## config.mk

```make
export PLATFORM = asap7
export DESIGN_NAME = id_ex_stage_flat
export DESIGN_NICKNAME = d
export VERILOG_FILES = /design/src/rtl/id_ex_stage_if.sv /design/src/rtl/id_ex_stage.sv /design/src/flat_wrapper.sv
export SDC_FILE = /design/constraint.sdc
export NUM_CORES = 1
export LEC_CHECK = 0
export BUFFER_PORTS_ARGS = -buffer_cell BUFx2_ASAP7_75t_R
export CELL_PAD_IN_SITES_DETAIL_PLACEMENT = 1
export CELL_PAD_IN_SITES_GLOBAL_PLACEMENT = 1
export CORE_MARGIN = 2
export CORE_UTILIZATION = 38
export CORNER = WC
export DETAILED_ROUTE_END_ITERATION = 10
export HOLD_SLACK_MARGIN = 8.0
export MAX_ROUTING_LAYER = M5
export PLACE_DENSITY = 0.85
export SLEW_MARGIN = 15
export SYNTH_ARGS = -nofsm -noshare
export SYNTH_HDL_FRONTEND = slang
export SYNTH_SLANG_ARGS = --single-unit
```

## constraint.sdc

```tcl
# times in ps, capacitances in fF
create_clock -name clk -period 399 [get_ports clk]
set_input_delay 39.9 -clock clk [delete_from_list [all_inputs] [get_ports clk]]
set_output_delay 39.9 -clock clk [all_outputs]
set_load 0.5 [all_outputs]
```

## src/rtl/id_ex_stage_if.sv

```systemverilog
// ID/EX stage bundle: decoded ID fields, forwarding sources and control in; ALU operands out.
// master is the surrounding pipeline, slave is the id_ex_stage itself.
interface id_ex_stage_if #(
    parameter int unsigned DW  = 32,
    parameter int unsigned RW  = 5,
    parameter int unsigned OPW = 5
);
    logic           id_valid;
    logic [RW-1:0]  id_rs;
    logic [RW-1:0]  id_rt;
    logic           id_rt_used;
    logic [RW-1:0]  id_rd;
    logic [DW-1:0]  id_rs_data;
    logic [DW-1:0]  id_rt_data;
    logic [DW-1:0]  id_imm;
    logic [4:0]     id_shamt;
    logic [OPW-1:0] id_alu_op;
    logic           id_alu_src;
    logic           id_reg_write;
    logic           id_mem_read;
    logic           id_mem_write;
    logic           flush;
    logic           ex_hold;
    logic           mem_reg_write;
    logic [RW-1:0]  mem_rd;
    logic [DW-1:0]  mem_fwd_data;
    logic           wb_reg_write;
    logic [RW-1:0]  wb_rd;
    logic [DW-1:0]  wb_data;

    logic           id_stall;
    logic [DW-1:0]  alu_a;
    logic [DW-1:0]  alu_b;
    logic [OPW-1:0] alu_op;
    logic [4:0]     alu_shamt;
    logic [DW-1:0]  ex_store_data;
    logic [RW-1:0]  ex_rd;
    logic           ex_valid;
    logic           ex_reg_write;
    logic           ex_mem_read;
    logic           ex_mem_write;

    modport master (
        output id_valid, id_rs, id_rt, id_rt_used, id_rd, id_rs_data, id_rt_data, id_imm,
               id_shamt, id_alu_op, id_alu_src, id_reg_write, id_mem_read, id_mem_write,
               flush, ex_hold, mem_reg_write, mem_rd, mem_fwd_data, wb_reg_write, wb_rd,
               wb_data,
        input  id_stall, alu_a, alu_b, alu_op, alu_shamt, ex_store_data, ex_rd, ex_valid,
               ex_reg_write, ex_mem_read, ex_mem_write
    );

    modport slave (
        input  id_valid, id_rs, id_rt, id_rt_used, id_rd, id_rs_data, id_rt_data, id_imm,
               id_shamt, id_alu_op, id_alu_src, id_reg_write, id_mem_read, id_mem_write,
               flush, ex_hold, mem_reg_write, mem_rd, mem_fwd_data, wb_reg_write, wb_rd,
               wb_data,
        output id_stall, alu_a, alu_b, alu_op, alu_shamt, ex_store_data, ex_rd, ex_valid,
               ex_reg_write, ex_mem_read, ex_mem_write
    );
endinterface

```

## src/rtl/id_ex_stage.sv

```systemverilog
// ID/EX pipeline register with load-use bubble insertion, hold/flush handling and
// EX/MEM > MEM/WB operand forwarding in front of the ALU.
module id_ex_stage #(
    parameter int unsigned DW  = 32,
    parameter int unsigned RW  = 5,
    parameter int unsigned OPW = 5
) (
    input logic          clk,
    input logic          rstn,
    id_ex_stage_if.slave bus
);

    logic           r_valid;
    logic           r_reg_write;
    logic           r_mem_read;
    logic           r_mem_write;
    logic [OPW-1:0] r_alu_op;
    logic           r_alu_src;
    logic [RW-1:0]  r_rs;
    logic [RW-1:0]  r_rt;
    logic [RW-1:0]  r_rd;
    logic [DW-1:0]  r_rs_data;
    logic [DW-1:0]  r_rt_data;
    logic [DW-1:0]  r_imm;
    logic [4:0]     r_shamt;

    logic           w_rs_match;
    logic           w_rt_match;
    logic           w_hazard;
    logic           w_bubble;
    logic [DW-1:0]  w_fwd_a;
    logic [DW-1:0]  w_fwd_b;

    // Load in EX whose destination the ID instruction reads: result not ready until MEM.
    always_comb begin
        w_rs_match = (r_rd == bus.id_rs);
        w_rt_match = bus.id_rt_used && (r_rd == bus.id_rt);
        w_hazard   = r_valid && r_mem_read && (r_rd != '0) && (w_rs_match || w_rt_match) &&
                     bus.id_valid;
        w_bubble   = bus.flush || w_hazard;
    end

    assign bus.id_stall = bus.ex_hold || (w_hazard && !bus.flush);

    always_ff @(posedge clk) begin
        if (!rstn) begin
            r_valid     <= 1'b0;
            r_reg_write <= 1'b0;
            r_mem_read  <= 1'b0;
            r_mem_write <= 1'b0;
            r_alu_op    <= '0;
            r_alu_src   <= 1'b0;
            r_rs        <= '0;
            r_rt        <= '0;
            r_rd        <= '0;
            r_rs_data   <= '0;
            r_rt_data   <= '0;
            r_imm       <= '0;
            r_shamt     <= '0;
        end else if (!bus.ex_hold) begin
            if (w_bubble) begin
                r_valid     <= 1'b0;
                r_reg_write <= 1'b0;
                r_mem_read  <= 1'b0;
                r_mem_write <= 1'b0;
                r_alu_op    <= '0;
            end else begin
                // An empty ID slot enters EX as a bubble with every control cleared.
                r_valid     <= bus.id_valid;
                r_reg_write <= bus.id_valid && bus.id_reg_write;
                r_mem_read  <= bus.id_valid && bus.id_mem_read;
                r_mem_write <= bus.id_valid && bus.id_mem_write;
                r_alu_op    <= bus.id_valid ? bus.id_alu_op : '0;
                r_alu_src   <= bus.id_alu_src;
                r_rs        <= bus.id_rs;
                r_rt        <= bus.id_rt;
                r_rd        <= bus.id_rd;
                r_rs_data   <= bus.id_rs_data;
                r_rt_data   <= bus.id_rt_data;
                r_imm       <= bus.id_imm;
                r_shamt     <= bus.id_shamt;
            end
        end
    end

    always_comb begin
        w_fwd_a = r_rs_data;
        if (bus.mem_reg_write && (bus.mem_rd != '0) && (bus.mem_rd == r_rs)) begin
            w_fwd_a = bus.mem_fwd_data;
        end else if (bus.wb_reg_write && (bus.wb_rd != '0) && (bus.wb_rd == r_rs)) begin
            w_fwd_a = bus.wb_data;
        end
    end

    always_comb begin
        w_fwd_b = r_rt_data;
        if (bus.mem_reg_write && (bus.mem_rd != '0) && (bus.mem_rd == r_rt)) begin
            w_fwd_b = bus.mem_fwd_data;
        end else if (bus.wb_reg_write && (bus.wb_rd != '0) && (bus.wb_rd == r_rt)) begin
            w_fwd_b = bus.wb_data;
        end
    end

    assign bus.alu_a         = w_fwd_a;
    assign bus.alu_b         = r_alu_src ? r_imm : w_fwd_b;
    assign bus.ex_store_data = w_fwd_b;
    assign bus.alu_op        = r_alu_op;
    assign bus.alu_shamt     = r_shamt;
    assign bus.ex_rd         = r_rd;
    assign bus.ex_valid      = r_valid;
    assign bus.ex_reg_write  = r_reg_write;
    assign bus.ex_mem_read   = r_mem_read;
    assign bus.ex_mem_write  = r_mem_write;

endmodule
```

## src/flat_wrapper.sv

```systemverilog
// flat-port wrapper written by rule: the top's interface ports become plain ports
module id_ex_stage_flat 
#(
    parameter int unsigned DW  = 32,
    parameter int unsigned RW  = 5,
    parameter int unsigned OPW = 5
)
  (clk, rstn, bus_id_valid, bus_id_rs, bus_id_rt, bus_id_rt_used, bus_id_rd, bus_id_rs_data, bus_id_rt_data, bus_id_imm, bus_id_shamt, bus_id_alu_op, bus_id_alu_src, bus_id_reg_write, bus_id_mem_read, bus_id_mem_write, bus_flush, bus_ex_hold, bus_mem_reg_write, bus_mem_rd, bus_mem_fwd_data, bus_wb_reg_write, bus_wb_rd, bus_wb_data, bus_id_stall, bus_alu_a, bus_alu_b, bus_alu_op, bus_alu_shamt, bus_ex_store_data, bus_ex_rd, bus_ex_valid, bus_ex_reg_write, bus_ex_mem_read, bus_ex_mem_write);
  id_ex_stage_if #(.DW(DW), .RW(RW), .OPW(OPW)) bus_i ();
  input logic clk;
  input logic rstn;
  input wire logic [$bits(bus_i.id_valid)-1:0] bus_id_valid;
  input wire logic [$bits(bus_i.id_rs)-1:0] bus_id_rs;
  input wire logic [$bits(bus_i.id_rt)-1:0] bus_id_rt;
  input wire logic [$bits(bus_i.id_rt_used)-1:0] bus_id_rt_used;
  input wire logic [$bits(bus_i.id_rd)-1:0] bus_id_rd;
  input wire logic [$bits(bus_i.id_rs_data)-1:0] bus_id_rs_data;
  input wire logic [$bits(bus_i.id_rt_data)-1:0] bus_id_rt_data;
  input wire logic [$bits(bus_i.id_imm)-1:0] bus_id_imm;
  input wire logic [$bits(bus_i.id_shamt)-1:0] bus_id_shamt;
  input wire logic [$bits(bus_i.id_alu_op)-1:0] bus_id_alu_op;
  input wire logic [$bits(bus_i.id_alu_src)-1:0] bus_id_alu_src;
  input wire logic [$bits(bus_i.id_reg_write)-1:0] bus_id_reg_write;
  input wire logic [$bits(bus_i.id_mem_read)-1:0] bus_id_mem_read;
  input wire logic [$bits(bus_i.id_mem_write)-1:0] bus_id_mem_write;
  input wire logic [$bits(bus_i.flush)-1:0] bus_flush;
  input wire logic [$bits(bus_i.ex_hold)-1:0] bus_ex_hold;
  input wire logic [$bits(bus_i.mem_reg_write)-1:0] bus_mem_reg_write;
  input wire logic [$bits(bus_i.mem_rd)-1:0] bus_mem_rd;
  input wire logic [$bits(bus_i.mem_fwd_data)-1:0] bus_mem_fwd_data;
  input wire logic [$bits(bus_i.wb_reg_write)-1:0] bus_wb_reg_write;
  input wire logic [$bits(bus_i.wb_rd)-1:0] bus_wb_rd;
  input wire logic [$bits(bus_i.wb_data)-1:0] bus_wb_data;
  output wire logic [$bits(bus_i.id_stall)-1:0] bus_id_stall;
  output wire logic [$bits(bus_i.alu_a)-1:0] bus_alu_a;
  output wire logic [$bits(bus_i.alu_b)-1:0] bus_alu_b;
  output wire logic [$bits(bus_i.alu_op)-1:0] bus_alu_op;
  output wire logic [$bits(bus_i.alu_shamt)-1:0] bus_alu_shamt;
  output wire logic [$bits(bus_i.ex_store_data)-1:0] bus_ex_store_data;
  output wire logic [$bits(bus_i.ex_rd)-1:0] bus_ex_rd;
  output wire logic [$bits(bus_i.ex_valid)-1:0] bus_ex_valid;
  output wire logic [$bits(bus_i.ex_reg_write)-1:0] bus_ex_reg_write;
  output wire logic [$bits(bus_i.ex_mem_read)-1:0] bus_ex_mem_read;
  output wire logic [$bits(bus_i.ex_mem_write)-1:0] bus_ex_mem_write;
  assign bus_i.id_valid = bus_id_valid;
  assign bus_i.id_rs = bus_id_rs;
  assign bus_i.id_rt = bus_id_rt;
  assign bus_i.id_rt_used = bus_id_rt_used;
  assign bus_i.id_rd = bus_id_rd;
  assign bus_i.id_rs_data = bus_id_rs_data;
  assign bus_i.id_rt_data = bus_id_rt_data;
  assign bus_i.id_imm = bus_id_imm;
  assign bus_i.id_shamt = bus_id_shamt;
  assign bus_i.id_alu_op = bus_id_alu_op;
  assign bus_i.id_alu_src = bus_id_alu_src;
  assign bus_i.id_reg_write = bus_id_reg_write;
  assign bus_i.id_mem_read = bus_id_mem_read;
  assign bus_i.id_mem_write = bus_id_mem_write;
  assign bus_i.flush = bus_flush;
  assign bus_i.ex_hold = bus_ex_hold;
  assign bus_i.mem_reg_write = bus_mem_reg_write;
  assign bus_i.mem_rd = bus_mem_rd;
  assign bus_i.mem_fwd_data = bus_mem_fwd_data;
  assign bus_i.wb_reg_write = bus_wb_reg_write;
  assign bus_i.wb_rd = bus_wb_rd;
  assign bus_i.wb_data = bus_wb_data;
  assign bus_id_stall = bus_i.id_stall;
  assign bus_alu_a = bus_i.alu_a;
  assign bus_alu_b = bus_i.alu_b;
  assign bus_alu_op = bus_i.alu_op;
  assign bus_alu_shamt = bus_i.alu_shamt;
  assign bus_ex_store_data = bus_i.ex_store_data;
  assign bus_ex_rd = bus_i.ex_rd;
  assign bus_ex_valid = bus_i.ex_valid;
  assign bus_ex_reg_write = bus_i.ex_reg_write;
  assign bus_ex_mem_read = bus_i.ex_mem_read;
  assign bus_ex_mem_write = bus_i.ex_mem_write;
  id_ex_stage #(.DW(DW), .RW(RW), .OPW(OPW)) u_core (.clk(clk), .rstn(rstn), .bus(bus_i));
endmodule
```

# Word level (Yosys, flattened, before mapping)
# Index checks and enable logic that the tools add are counted.
dict set report word_totals {
  mem_bits_rw 0
  memories 0
  rom_bits 0
  latchBits 0
  inputBits 207
  regBits 126
}
dict set report op_classes {
  n_mul 0
  shifts 0
  div_mod_pow 0
  n_mux 11
  eq_ne 6
  reduce_logical 23
  n_bitwise 2
  order_cmp 0
  add_sub_neg 0
}
# operator count
set op_table {}
lappend op_table {{$mux W32} 5}
lappend op_table {{$eq A5 B5 Y1} 6}
lappend op_table {{$logic_and A1 B1 Y1} 15}
lappend op_table {{$reduce_bool A5 Y1} 3}
lappend op_table {{$mux W5} 2}
lappend op_table {{$mux W1} 4}
lappend op_table {{$logic_or A1 B1 Y1} 3}
lappend op_table {{$not A1 Y1} 2}
lappend op_table {{$reduce_and A2 Y1} 1}
lappend op_table {{$logic_not A1 Y1} 1}

# Logic depth before layout (Yosys ltp)
dict set report logic_depth {
  ltp_word 8
  ltp_mapped 8
  depth_no_buf 5
}

# Least setup slack after synthesis
# OpenSTA, ideal clock, no wires.
dict set report synth_timing {
  path_type {register to register}
  start {reg u_core.r_rd[1] (netlist: u_core.bus.ex_rd[1])}
  end {reg u_core.r_rd[4] (netlist: u_core.bus.ex_rd[4])}
  arrival_ps 426.7
  setup_slack_ps -55.3
  synth_period_minus_slack_ps 454.3
  required_ps 371.4
  path_stages_with_launch 9
  cell_sequence {DFFHQNx1 > XOR2x2 > AND5x1 > AO21x2 > BUFx6f > BUFx4f > AO211x2 > OA211x2 > BUFx2}
}
dict set report synth_between {
  elab_chain_len 8
}
# element line
set synth_rtl {}
lappend synth_rtl {{from (decl)} id_ex_stage.sv:21} ;# logic [RW-1:0] r_rd;
lappend synth_rtl {{from (signal assigned)} id_ex_stage.sv:77} ;# r_rd <= bus.id_rd;
lappend synth_rtl {{$eq A5 B5 Y1} id_ex_stage.sv:37} ;# w_rt_match = bus.id_rt_used && (r_rd == bus.id_rt);
lappend synth_rtl {{$logic_and A1 B1 Y1} id_ex_stage.sv:37}
lappend synth_rtl {{$logic_or A1 B1 Y1} id_ex_stage.sv:38} ;# w_hazard = r_valid && r_mem_read && (r_rd != '0) && (w_rs_match || w_rt_match) &&
lappend synth_rtl {{$logic_and A1 B1 Y1 (*) (2 in series)} id_ex_stage.sv:38}
lappend synth_rtl {{$logic_or A1 B1 Y1 (*)} id_ex_stage.sv:40} ;# w_bubble = bus.flush || w_hazard;
lappend synth_rtl {{$not A1 Y1 (no source line) (*)} -}
lappend synth_rtl {{$reduce_and A2 Y1 (no source line) (*)} -}
# Mark *: on every way between the ends. The rest lies on a longest branch, timed or not.
# A chain may end at the register's enable or synchronous reset.

# Worst setup path in the final report
dict set report layout_timing {
  start {reg u_core.r_rt[4]}
  end {out bus_alu_b[15]}
}
dict set report layout_between {
  elab_chain_len 5
}
# element line
set layout_rtl {}
lappend layout_rtl {{from (decl)} id_ex_stage.sv:20} ;# logic [RW-1:0] r_rt;
lappend layout_rtl {{from (signal assigned)} id_ex_stage.sv:76} ;# r_rt <= bus.id_rt;
lappend layout_rtl {{$eq A5 B5 Y1} id_ex_stage.sv:99} ;# end else if (bus.wb_reg_write && (bus.wb_rd != '0) && (bus.wb_rd == r_rt)) begin
lappend layout_rtl {{$logic_and A1 B1 Y1} id_ex_stage.sv:99}
lappend layout_rtl {{$mux W32} id_ex_stage.sv:99}
lappend layout_rtl {{$mux W32 (*)} id_ex_stage.sv:97} ;# if (bus.mem_reg_write && (bus.mem_rd != '0) && (bus.mem_rd == r_rt)) begin
lappend layout_rtl {{$mux W32 (*)} id_ex_stage.sv:105} ;# assign bus.alu_b = r_alu_src ? r_imm : w_fwd_b;
lappend layout_rtl {{to (decl)} flat_wrapper.sv:36} ;# output wire logic [$bits(bus_i.alu_b)-1:0] bus_alu_b;
# Marks and branches as above.

==> results <==
- In this design, the stage delay of the slowest critical-path cell is 92 ps.
- The post-synthesis compound-gate area fraction is 43.9%.
- The worst min-delay path class is input pin to flop.
- For this design, the sink count on the clock tree is 126.
- The total instance count after detailed placement is 1463.
- The critical path's slowest cell is DFFHQNx1_ASAP7_75t_R.
- The via count of the first global-routing pass was 12200.
- The number of max-slew violations in the final report is 0.
- The critical path goes through BUFx3 > XNOR2x2 > OR4x1 > BUFx10 > OA21x2 > OA31x2 > AO21x2 > BUFx3.
- The critical path capture point type is a primary output.
- Setup repair after global routing could not meet its margin everywhere.
- The DRC violations left is 0.
- Synthesis produced a netlist whose cell count is 1129.
- The final instance count without filler cells is 1638.
- The flow ran to the end, but the final reports show violations.
- The max-capacitance violation count is 0.
- For this run, the number of Yosys warnings is 1.
- The library cell with the largest summed area after synthesis is DFFHQNx1_ASAP7_75t_R.
- Adding up every negative setup slack in the final design gives -29592 ps.
- The die width is 23.8 um.
- The total grt overflow is 0.
- Across the whole layout, storage elements account for 36.8 um^2.
- The root buffer cell is BUFx4_ASAP7_75t_R.
- The simple-gate portion of the synthesized area is 10.5%.
- The global-route wire length before repair is 7620 um.
- In the synthesized netlist the async set-or-reset flop fraction comes to 0%.
- For this design the static power due to leakage is 2470 nW.
- The final reports fail on setup timing.
- The die area is 564 um^2.
- After detailed routing, the average wire length per cell comes to 3.30 um.
- The most used routing layer in global routing is M3.
- The layout filler cell count is 2518.
- The number of nets handed over by synthesis was 1336.
- The final hold violation count is 0.
- Cells with a size suffix above 1 make up 67.4% of the layout.
- In this run the count of I/O pins placed on the die edge is 323.
- The global placement routability congestion is 0.676.
- The TritonCTS buffer count is 17.
- The mapped cell area is 148 um^2.
- The number of buffer and inverter stages on the critical path is 3.
- The initial core utilization is 38.8%.
- The first-pass iteration count of the detailed router is 4.
- The number of different library cells in the post-synthesis netlist is 31.
- Across the VDD grid, the largest voltage drop is 0.00252 V.
- The ratio of routed vias to standard cells is 7.69.
- The area share of xor/xnor cells in the synthesized design is 3.39%.
- Among all flip-flop cells after synthesis, the most frequent one is DFFHQNx1_ASAP7_75t_R.
- The family of cells with the greatest summed delay on the critical path is compound AO/OA/AOI/OAI gates.
- The data required time at the worst endpoint is 359 ps.
- The worst setup skew after layout is 7.16 ps.
- The slack of the critical path is -233 ps.
- The global routing usage summed across all routing layers is 14.5%.
- The routed design could run at a clock period as short as 632 ps.
- The startpoint type of the worst setup path is a flop.
- In this run the mean area of a mapped cell was 0.131 um^2.
- In the global route stage, M4 resource usage came out at 6.36%.
- The final core utilization is 48.7%.
- The largest fanout on the critical path is 32.
- Entering global routing, the biggest net connects 60 pins.
- The data arrival time at the worst-slack endpoint is 592 ps.
- TritonCTS built the clock tree.
- By area the synthesized netlist is led by DFFHQNx1_ASAP7_75t_R (25%), AO211x2_ASAP7_75t_R (18%), OA211x2_ASAP7_75t_R (9.1%).
- The normalized max-slew margin is 33.1%.
- The share of the yosys chip area belonging to registers is 24.8%.
- The number of port buffers is 322.
- The critical path in this run is classified as flop to primary output.
- The clock latency of the later-clocked register in the worst-skew pair is 126 ps.
- The clock-pin slew on the worst setup and hold paths is 24 ps.
- The total inserted antenna cells is 0.
- The initialized floorplan defines 72 standard-cell rows.
- The longest clock path from root to sink contains 2 buffers.
- In this run the remaining antenna-violating nets after routing total 0.
- After synthesis, the largest family of logic cells by area is compound AO/OA/AOI/OAI gates.
- The area of the multi-input gates is 86.1 um^2.
- The total length of routed wires is 5410 um.
- Global routing consumed, on the M2 layer, 20.8% of the routing resources.
- The half-perimeter wire length of the detailed placement result is 4060 um.
- The area growth from synthesis to final layout is 25.4%.
- The clock tree synthesis step divided the H-tree into 4 levels.
- The routed layout has 12600 vias.
- The transition at the pin with the smallest max-transition slack is 214 ps.
- The synthesized-area fraction occupied by adder cells is 0%.
- Measured along the y axis, the die boundary spans 23.8 um.
- The area fraction of the dominant cell type after synthesis is 24.8%.
- The total of endpoints with negative setup slack in the final report is 223.
- Power spread over the standard cell area amounts to 5100 nW/um^2.
- The fraction of M3 tracks used by global routing is 23.6%.
- The worst path uses 158% of the clock period.
- The number of design-rule violations left by the first detailed-router iteration is 420.
- Derived from the worst setup path, the maximum achievable clock frequency is 1580 MHz.
- The cell with the most instances on the worst path is BUFx3_ASAP7_75t_R.
- The area of the placeable core is 382 um^2.
- In the final design database the tool counted 1688 nets.
- The synthesis-stage register bit count is 126.
-- power breakdown --
group	total [W]	internal, W	switching, W
Clock	0.000339	0.000214	0.000124
Combinational	0.000279	0.000155	0.000121
Sequential	0.000331	0.000317	0.0000128
Total	0.000948	0.000687	0.000258
-- what timing repair did --
item                                    in CTS  in global routing
hold buffers                               135                  1
endpoints found under the setup margin     223                224
hold endpoints to repair                   116                  1
pin swaps                                    5                 26
resized for setup                           90                 12
setup buffers                                7                  0
-- path summary, 6_finish.rpt --
check / cells past startpoint / from / to / slack, ps
hold reg to reg: 2 / u_core.bus.alu_op[0] / u_core.bus.alu_op[0] / 105
hold / removal: 4 / bus_id_imm[26] / u_core.r_imm[26] / 18
setup / recovery: 8 / u_core.r_rt[4] / bus_alu_b[15] / -233
setup reg to reg: 7 / u_core.bus.ex_rd[2] / u_core.r_rt_data[5] / -89
-- layout by cell type (no fill, tap or decap), types with 3 or more instances in the layout --
master,n
OA31x2_ASAP7_75t_R,32
AND5x1_ASAP7_75t_R,33
BUFx6f_ASAP7_75t_R,42
BUFx12f_ASAP7_75t_R,3
AND3x1_ASAP7_75t_R,6
DFFHQNx1_ASAP7_75t_R,125
AO211x2_ASAP7_75t_R,116
AO21x2_ASAP7_75t_R,31
XOR2x2_ASAP7_75t_R,18
OR5x1_ASAP7_75t_R,3
OA21x2_ASAP7_75t_R,63
OA211x2_ASAP7_75t_R,116
BUFx5_ASAP7_75t_R,3
NOR2x1_ASAP7_75t_R,37
AOI21x1_ASAP7_75t_R,34
BUFx4f_ASAP7_75t_R,6
XNOR2x1_ASAP7_75t_R,4
AO21x1_ASAP7_75t_R,33
AND2x2_ASAP7_75t_R,3
BUFx3_ASAP7_75t_R,90
XNOR2x2_ASAP7_75t_R,9
AO32x1_ASAP7_75t_R,9
BUFx2_ASAP7_75t_R,439
OR3x1_ASAP7_75t_R,67
BUFx10_ASAP7_75t_R,20
INVx1_ASAP7_75t_R,131
OR2x2_ASAP7_75t_R,4
-- cell families (layout without fill, tap and decap cells) --
group	count (synthesis)	after routing
compound gates	434	434
buf+inv	375	740
simple gates	163	163
flops	126	126
xor+xnor	31	31
-- cell type report --
| type | count | share of cell area (%) |
|---|---|---|
| Multi-Input combinational cell | 628 | 46.3 |
| Timing Repair Buffer | 577 | 25.6 |
| Sequential cell | 126 | 19.8 |
| Inverter | 131 | 3.08 |
| Clock buffer | 30 | 2.90 |
| Tap cell | 144 | 2.26 |
| Clock inverter | 2 | 0.0784 |
-- metrics by stage --
step / hold slack (ps) / worst slack [ps] / cell area (um^2) / power (W)
after floorplan: 76.4 / -52.8 / 149 / 0.000515
after global placement: 75.9 / -91.4 / 168 / 0.000583
after detailed placement: 77.0 / -99.7 / 168 / 0.000587
after CTS: 12.5 / -230 / 185 / 0.000947
after global routing: 8.56 / -253 / 186 / 0.000973
final: 17.7 / -233 / 186 / 0.000948
-- worst register-to-register path: cells and delay by family (launching register included) --
family,cells,stage delay [ps]
compound gates,3,155
flops,1,104
simple gates,1,60
buf+inv,2,96
xor+xnor,1,62
-- sequential cells by signal, summed over array words and instances (netlist names) --
signal and count:
u_core.r_rt_data 32, u_core.bus.alu_op 5, u_core.bus.ex_rd 5, u_core.r_rs 5
u_core.bus.ex_reg_write 1, u_core.bus.ex_mem_write 1, u_core.r_alu_src 1, u_core.bus.ex_mem_read 1
u_core.r_imm 32, u_core.r_rt 5, u_core.bus.alu_shamt 5, u_core.r_rs_data 32
u_core.bus.ex_valid 1
-- metal layers --
layer | routed length, um | share of wire [%]
M7 | 0 | 0
M6 | 0 | 0
M5 | 252 | 4.7
M4 | 700 | 13
M3 | 2670 | 49
M2 | 1790 | 33
-- cells in the mapped netlist, drive strengths merged (2+ instances only) --
| library cell | count |
|---|---|
| BUF | 244 |
| INV | 131 |
| DFFHQN | 126 |
| AO211 | 116 |
| OA211 | 116 |
| OR3 | 67 |
| AO21 | 64 |
| OA21 | 63 |
| NOR2 | 38 |
| AND5 | 35 |
| AOI21 | 34 |
| OA31 | 32 |
| XOR2 | 18 |
| XNOR2 | 13 |
| AO32 | 9 |
| AND3 | 6 |
| AND2 | 4 |
| OR2 | 4 |
| OR5 | 4 |
| AND4 | 2 |
Power figures use the tool's default switching activity.
